### src/rtl/muldiv_unit.sv
// muldiv_unit: iterative HI/LO multiply/divide unit for a MIPS-style pipeline.
// Multiply uses radix-2 shift-add and divide uses radix-2 restoring division.
// Each iterates one bit per clock over magnitudes, and the sign is corrected in a final FIX state.
// Optional macro MULDIV_FAST_MUL_EN turns MULT/MULTU into a single-cycle multiply.
// In that build HI/LO are written at the accept edge and the FSM stays IDLE.
module muldiv_unit #(
    parameter int DATA_WIDTH = 32
) (
    input  logic                  i_CLK,
    input  logic                  i_RST,
    input  logic                  i_Start,
    input  logic [1:0]            i_Op,
    input  logic [DATA_WIDTH-1:0] i_SrcA,
    input  logic [DATA_WIDTH-1:0] i_SrcB,
    input  logic                  i_Kill,
    input  logic                  i_MTHI,
    input  logic                  i_MTLO,
    output logic                  o_Busy,
    output logic                  o_Done,
    output logic                  o_DivByZero,
    output logic [DATA_WIDTH-1:0] o_HI,
    output logic [DATA_WIDTH-1:0] o_LO
);

    localparam int W  = DATA_WIDTH;
    localparam int CW = $clog2(DATA_WIDTH);

    typedef enum logic [1:0] {IDLE, RUN, FIX} stateT;

    stateT           state, nextState;
    logic [CW-1:0]   counter;
    logic [W-1:0]    accHi, accLo, opB;
    logic [W-1:0]    hiReg, loReg;
    logic            isDiv, negRes, negRem, divZero;
    logic            doneReg, dbzReg;

    logic            isMulOp, isSignedOp, signA, signB;
    logic [W-1:0]    magA, magB;
    logic            acceptStart, fastMul;
    logic [W:0]      mulSum, divShift, divDiff;
    logic            divFits;
    logic [2*W-1:0]  product, prodFixed;
    logic [W-1:0]    resHi, resLo;
`ifdef MULDIV_FAST_MUL_EN
    logic [2*W-1:0]  fastProd;
`endif

    // Decode the request and form operand magnitudes and signs for the accept edge
    always_comb begin
        isMulOp     = ~i_Op[1];
        isSignedOp  = ~i_Op[0];
        signA       = isSignedOp & i_SrcA[W-1];
        signB       = isSignedOp & i_SrcB[W-1];
        magA        = signA ? -i_SrcA : i_SrcA;
        magB        = signB ? -i_SrcB : i_SrcB;
        acceptStart = (state == IDLE) & i_Start & ~i_Kill;
`ifdef MULDIV_FAST_MUL_EN
        fastMul     = acceptStart & isMulOp;
        fastProd    = {{W{signA}}, i_SrcA} * {{W{signB}}, i_SrcB};
`else
        fastMul     = 1'b0;
`endif
    end

    // One radix-2 step for both multiply (shift-add) and restoring divide
    always_comb begin
        mulSum   = {1'b0, accHi} + (accLo[0] ? {1'b0, opB} : '0);
        divShift = {accHi, accLo[W-1]};
        divFits  = (divShift >= {1'b0, opB});
        divDiff  = divShift - {1'b0, opB};
    end

    // Sign correction of the finished magnitude result; a zero divisor forces LO to all ones
    // while the remainder path naturally reproduces the original dividend in HI
    always_comb begin
        product   = {accHi, accLo};
        prodFixed = negRes ? -product : product;
        if (isDiv) begin
            resLo = divZero ? '1 : (negRes ? -accLo : accLo);
            resHi = negRem ? -accHi : accHi;
        end else begin
            resHi = prodFixed[2*W-1:W];
            resLo = prodFixed[W-1:0];
        end
    end

    // FSM state register
    always_ff @(posedge i_CLK) begin
        if (i_RST) state <= IDLE;
        else       state <= nextState;
    end

    // FSM next-state logic; kill aborts from any busy state
    always_comb begin
        nextState = state;
        case (state)
            IDLE: if (acceptStart && !fastMul) nextState = RUN;
            RUN:  if (i_Kill)                  nextState = IDLE;
                  else if (counter == '0)      nextState = FIX;
            FIX:                               nextState = IDLE;
            default:                           nextState = IDLE;
        endcase
    end

    // FSM outputs
    always_comb begin
        o_Busy      = (state != IDLE);
        o_Done      = doneReg;
        o_DivByZero = dbzReg;
        o_HI        = hiReg;
        o_LO        = loReg;
    end

    // Datapath: operand latch, iteration, result write-back and HI/LO moves
    always_ff @(posedge i_CLK) begin
        if (i_RST) begin
            counter <= '0;
            accHi   <= '0;
            accLo   <= '0;
            opB     <= '0;
            hiReg   <= '0;
            loReg   <= '0;
            isDiv   <= 1'b0;
            negRes  <= 1'b0;
            negRem  <= 1'b0;
            divZero <= 1'b0;
            doneReg <= 1'b0;
            dbzReg  <= 1'b0;
        end else begin
            doneReg <= 1'b0;
            dbzReg  <= 1'b0;
            case (state)
                IDLE: begin
                    if (acceptStart) begin
`ifdef MULDIV_FAST_MUL_EN
                        if (fastMul) begin
                            hiReg   <= fastProd[2*W-1:W];
                            loReg   <= fastProd[W-1:0];
                            doneReg <= 1'b1;
                        end
`endif
                        isDiv   <= i_Op[1];
                        negRes  <= signA ^ signB;
                        negRem  <= signA;
                        divZero <= (i_SrcB == '0);
                        opB     <= magB;
                        accHi   <= '0;
                        accLo   <= magA;
                        counter <= CW'(W - 1);
                    end else if (!i_Kill && !i_Start) begin
                        if (i_MTHI) hiReg <= i_SrcA;
                        if (i_MTLO) loReg <= i_SrcA;
                    end
                end
                RUN: begin
                    if (i_Kill) begin
                        counter <= '0;
                    end else begin
                        if (isDiv) begin
                            accHi <= divFits ? divDiff[W-1:0] : divShift[W-1:0];
                            accLo <= {accLo[W-2:0], divFits};
                        end else begin
                            accHi <= mulSum[W:1];
                            accLo <= {mulSum[0], accLo[W-1:1]};
                        end
                        if (counter != '0) counter <= counter - CW'(1);
                    end
                end
                FIX: begin
                    if (!i_Kill) begin
                        hiReg   <= resHi;
                        loReg   <= resLo;
                        doneReg <= 1'b1;
                        dbzReg  <= isDiv & divZero;
                    end
                end
                default: ;
            endcase
        end
    end

endmodule
### config.mk
export PLATFORM = ihp-sg13g2
export DESIGN_NAME = muldiv_unit
export DESIGN_NICKNAME = d
export VERILOG_FILES = /design/src/rtl/muldiv_unit.sv
export SDC_FILE = /design/constraint.sdc
export NUM_CORES = 1
export LEC_CHECK = 0
export CORE_UTILIZATION = 65
export CTS_CLUSTER_SIZE = 8
export DETAILED_ROUTE_END_ITERATION = 7
export DONT_BUFFER_PORTS = 1
export GPL_TIMING_DRIVEN = 0
export PLACE_DENSITY = 0.86
export SLEW_MARGIN = 20
export SYNTH_ARGS = -nofsm -noshare
export SYNTH_HDL_FRONTEND = slang
export SYNTH_SLANG_ARGS = --single-unit
### constraint.sdc
create_clock -name i_CLK -period 5.58 [get_ports i_CLK]
set_input_delay 0 -clock i_CLK [delete_from_list [all_inputs] [get_ports i_CLK]]
set_output_delay 0 -clock i_CLK [all_outputs]
set_load 0.05 [all_outputs]
Word-level counts from Yosys, hierarchy flattened
Index checks and enable logic that the tools add are counted.

$add $sub $neg: 8. Order comparisons: 1. Equality and inequality tests: 11. Multiplexer cells: 37. Bitwise logic cells: 9. Reduce and logical (&&, ||, !) cells: 18.

Operators by type and width (number): $mux W32 (23); $pmux W32 S2 (4); $neg A32 Y32 (4); $mux W64 (1); $neg A64 Y64 (1); $add A32 B32 Y33 (1); $ge A33 B32 Y1 (1); $logic_not A32 Y1 (1); $sub A32 B32 Y32 (1); $mux W5 (3); $ne A2 B2 Y1 const B (6); $pmux W5 S2 (1); $reduce_and A5 Y1 (2); $mux W2 (3); $ne A3 B3 Y1 const B (2); $reduce_and A3 Y1 (2); $reduce_bool A2 Y1 (3); $and A1 B1 Y1 (5); $logic_not A5 Y1 (1); $reduce_bool A5 Y1 (1); $sub A5 B1 Y5 const B (1); $pmux W2 S2 (1); $reduce_and A2 Y1 (2); $not A1 Y1 (3); 10 further kinds (11).

Register bits after elaboration: 173. Input port bits: 72. Logic and storage cells: 97.

Logic depth before layout (Yosys ltp)
Depth after elaboration: 6. Depth in mapped cells: 20. Gate-level depth less buffers: 14.

Least setup slack after synthesis
No wires, ideal clock.

Path kind: register -> register. From: reg opB[10]. To: reg accHi[28]. Arrival: 2447 ps. Slack: 3009 ps. Stages on the path, launching flop included: 20. Clock period less this slack: 2571 ps. Path through: dfrbpq_1 -> buf_2 -> buf_4 -> nand2b_1 -> and4_1 -> buf_1 -> nand3_1 -> nor2b_1 -> a221oi_1 -> buf_1 -> a21o_1 -> nand4_1 -> a21oi_2 -> nor4_2 -> nor4_2 -> nor4_1 -> buf_4 -> nor4_1 -> mux2_1 -> or4_1.

Word-level cells in the longest chain between the ends: 5. Elaborated cells between the ends (all ways): 8.

Ends and longest elaborated chain: start: declaration (line 32) `logic [W-1:0] accHi, accLo, opB;`; start signal: assignment (line 146) `opB <= magB;`; $mux W32 (tied with other cells) (line 67) `mulSum = {1'b0, accHi} + (accLo[0] ? {1'b0, opB} : '0);`; $add A32 B32 Y33 or $mux W32 (tied branches) (line 67, 160); $mux W32 (*) (line 159) `if (isDiv) begin`; $mux W32 (*) (line 156) `if (i_Kill) begin`; $pmux W32 S2 (*) (line 132) `case (state)`; end signal: assignment (line 160) `accHi <= divFits ? divDiff[W-1:0] : divShift[W-1:0];`; end signal: assignment (line 163) `accHi <= mulSum[W:1];`; end: declaration (line 32).

Mark *: on every way between the ends. The rest lies on a longest branch, timed or not. The select of a mux whose other input is x is not followed. A chain may end at the register's enable or synchronous reset.

Worst setup path in the final report
From: reg accLo[0]. To: reg loReg[1] (netlist: o_LO[1]).

Word-level cells in the longest chain between the ends: 6. Elaborated cells between the ends (all ways): 8.

Ends and longest elaborated chain: start: declaration (line 32); start signal: assignment (line 148) `accLo <= magA;`; start signal: assignment (line 161) `accLo <= {accLo[W-2:0], divFits};`; start signal: assignment (line 164) `accLo <= {mulSum[0], accLo[W-1:1]};`; $neg A32 Y32 (line 79) `resLo = divZero ? '1 : (negRes ? -accLo : accLo);`; $mux W32 (2 in a row) (line 79); $mux W32 (*) (line 78) `if (isDiv) begin`; $mux W32 (*) (line 170) `if (!i_Kill) begin`; $pmux W32 S2 (*) (line 132); end signal: assignment (line 152) `if (i_MTLO) loReg <= i_SrcA;`; end signal: assignment (line 172) `loReg <= resLo;`; end: declaration (line 33) `logic [W-1:0] hiReg, loReg;`.

Marked as above.

==> impl_results.md <==
* Status: finished, violations left
* Failing checks: fanout limit
* Leak pwr at 0.807 uW
* Crit Path Class: flop to flop
* Max-fanout violation count at 1
* Max-slew headroom at 79.3%
* Vias in the first global route at 18100
* Setup Total Neg Slack at 0 ns
* P&R area growth vs syn at 18.4%
* Post-Route WL at 89900 um
* IO Count at 139
* Final net count at 2875
* Fin util at 78.8%
* Seq cells post-synth at 173
* Main flop type after synthesis: dfrbpq_1
* Hold_sp: i_SrcB[9]
* Row cnt at 55
* DR vias at 19600
* DRT iter0 DRCs at 2440
* Placer's final routability congestion estimate at 0.568
* Endpoint type of the worst setup path: flop
* Maximum root-to-sink buffer count at 3
* Yosys cell types at 39
* Worst hold-check path type: input pin to flop
* Antenna violations before repair at 0
* Peak supply drop at 0.00279 V
* Core area at 44100 um^2
* Die Footprint at 61300 um^2
* Post-synth top area share at 28.8%
* Maxcap violations at 0
* Final setup vio count at 0
* CTS tree: built
* Tapcells inserted at 0
* Share of cells above drive strength 1 at 5.40%
* Clock Sinks at 173
* HPWL after detailed placement at 69200 um
* Ys Warns at 1
* Clock Tree Root: buf_8
* Yosys top cell by area: dfrbpq_1
* Total CTS buffers at 49
* DRT Pass-1 Iters at 5
* Unrepaired setup endpoints after global routing: no
* Top post-synthesis cells by area: dfrbpq_1, xnor2_1, nor2_1
* Max-slew violations at 0
* Startpoint types: flop
* Tot Pwr at 3700 uW
* Least-Margin Pin Slew at 0.519 ns
* Top cells by count, synth: nor2_1, buf_1, a21oi_1, o21ai_1, nand2_1
* Detail Route Antenna Nets at 0
* Tcrit/Tclk final at 80.5%
* Reg clk slew, reported paths at 0.03 ns
* CP Max Fanout at 8
* First-pass GRT wire length at 134000 um
* Min Clock Period, post-route at 4.49 ns
* Clk Latency, worst-skew pair at 0.38 ns
* CP startpoint: accLo[0]$_SDFFE_PP0P_
* Via density per instance at 6.98
* H-tree depth at 5
* RR Startpoint: accLo[0]$_SDFFE_PP0P_
* Required time of the critical path at 5.83 ns
* Largest net degree at the start of global routing at 17
* Final hold viol count at 0
* Drt wl/cell at 32.0 um
* Number of diodes at 0
* Most instantiated library cell after synthesis: nor2_1
* Post-synthesis cell count at 2333
* DRC violations left at 0
* Global route total overflow at 0
* Power Density at 106 nW/um^2
* Post-Syn Area at 29400 um^2
* Worst Path Arrival at 4.74 ns
* Die Ht at 248 um
* Gr usage total at 18.9%
* Clock skew at 0.00984 ns
* Die Wd at 248 um
* DP Area at 31800 um^2
* Post-route cell area at 34800 um^2
* Post-synthesis sequential area ratio at 28.8%
* Max Fclk at 223 MHz
* I/O Buffers at 0
* Avg Inst Size Synth at 12.6 um^2
* Initial Utilization at 66.6%
[logic make-up after synthesis]
group / share of synthesized area, %
DFF: 28.8
muxes: 1.73
AOI/OAI and AO/OA: 20.7
buffers and inverters: 10.9
other: 0.0247
xor gates and xnor gates: 11.2
and+or+nand+nor: 26.7
[report_power, final]
group          total [uW]  switching (uW)  internal, uW
registers            1790            42.1          1750
logic                 583             360           223
clock network        1330             467           859
[critical path, cell delays in order, from the launching register on]
cell	delay [ns]
dfrbpq_1	0.23
buf_8	0.11
buf_1	0.23
buf_4	0.18
buf_1	0.22
buf_2	0.18
buf_1	0.23
buf_1	0.16
buf_1	0.25
buf_1	0.17
buf_1	0.22
buf_1	0.16
buf_1	0.25
buf_1	0.22
buf_1	0.34
buf_1	0.22
buf_1	0.30
nand2_1	0.13
xor2_1	0.12
a221oi_1	0.24
a21oi_1	0.08
nor2_1	0.08
[path summary, 6_finish.rpt]
kind	to	slack, ns	depth (start not counted)
setup / recovery	o_LO[1]$_SDFFE_PP0P_	1.09	21
hold / removal	opB[10]$_SDFFE_PP0P_	0.04	7
setup reg to reg	o_LO[1]$_SDFFE_PP0P_	1.09	21
hold reg to reg	negRem$_SDFFE_PP0P_	0.30	2
[timing repair]
| item | in CTS | in global routing |
|---|---|---|
| setup buffers | 0 | 0 |
| hold buffers | 86 | 0 |
| resized for setup | 0 | 0 |
| endpoints found under the hold margin | 128 | 0 |
[routing by layer]
metal	up-vias	share of wire, %	global-route usage, %	routed length (um)
Metal1	8832	-	-	-
Metal2	8833	41	44.3	36600
Metal3	1851	43	29.4	38900
Metal4	115	15	3.48	13100
Metal5	-	1.4	0.378	1290
[cell type report]
class | count | area [um^2]
multi-input cells | 1752 | 17700
fillers | 1916 | 9330
flip-flops and latches | 173 | 8480
plain buffers | 304 | 2630
repair buffers | 247 | 2570
clock buffers | 49 | 1500
tie cells | 173 | 1260
inverters | 103 | 564
clock inverters | 13 | 70.8
[layout by cell type, fill, tap and decap left out, types with 34 or more instances in the layout]
| master | instances |
|---|---|
| buf_8 | 39 |
| nor2b_1 | 37 |
| nor2_1 | 305 |
| buf_2 | 41 |
| o21ai_1 | 206 |
| inv_1 | 114 |
| or2_1 | 34 |
| nand3_1 | 63 |
| nand2b_1 | 44 |
| nor3_1 | 72 |
| dfrbpq_1 | 173 |
| a21oi_1 | 206 |
| tiehi | 173 |
| a221oi_1 | 89 |
| buf_1 | 388 |
| dlygate4sd3_1 | 86 |
| a21o_1 | 35 |
| nor4_1 | 48 |
| a22oi_1 | 52 |
| xor2_1 | 49 |
| and2_1 | 37 |
| xnor2_1 | 177 |
| nand2_1 | 180 |
[state kept, by name, summed over array words and instances (netlist names), 2 cells and up]
name / count
o_LO: 32
accLo: 32
accHi: 32
counter: 5
o_HI: 32
opB: 32
state: 2
[stage by stage]
stage / worst slack [ns] / instances / hold WS [ns]
2_1_floorplan: 3.01 / 2505 / 0.106
3_3_place_gp: 2.53 / 2505 / 0.117
3_5_place_dp: 1.31 / 2666 / 0.127
4_1_cts: 1.28 / 2814 / 0.0000986
5_1_grt: 1.00 / 2814 / 0.0249
6_report: 1.09 / 2814 / 0.0366
Note: power is estimated with default switching activity, not from simulation.
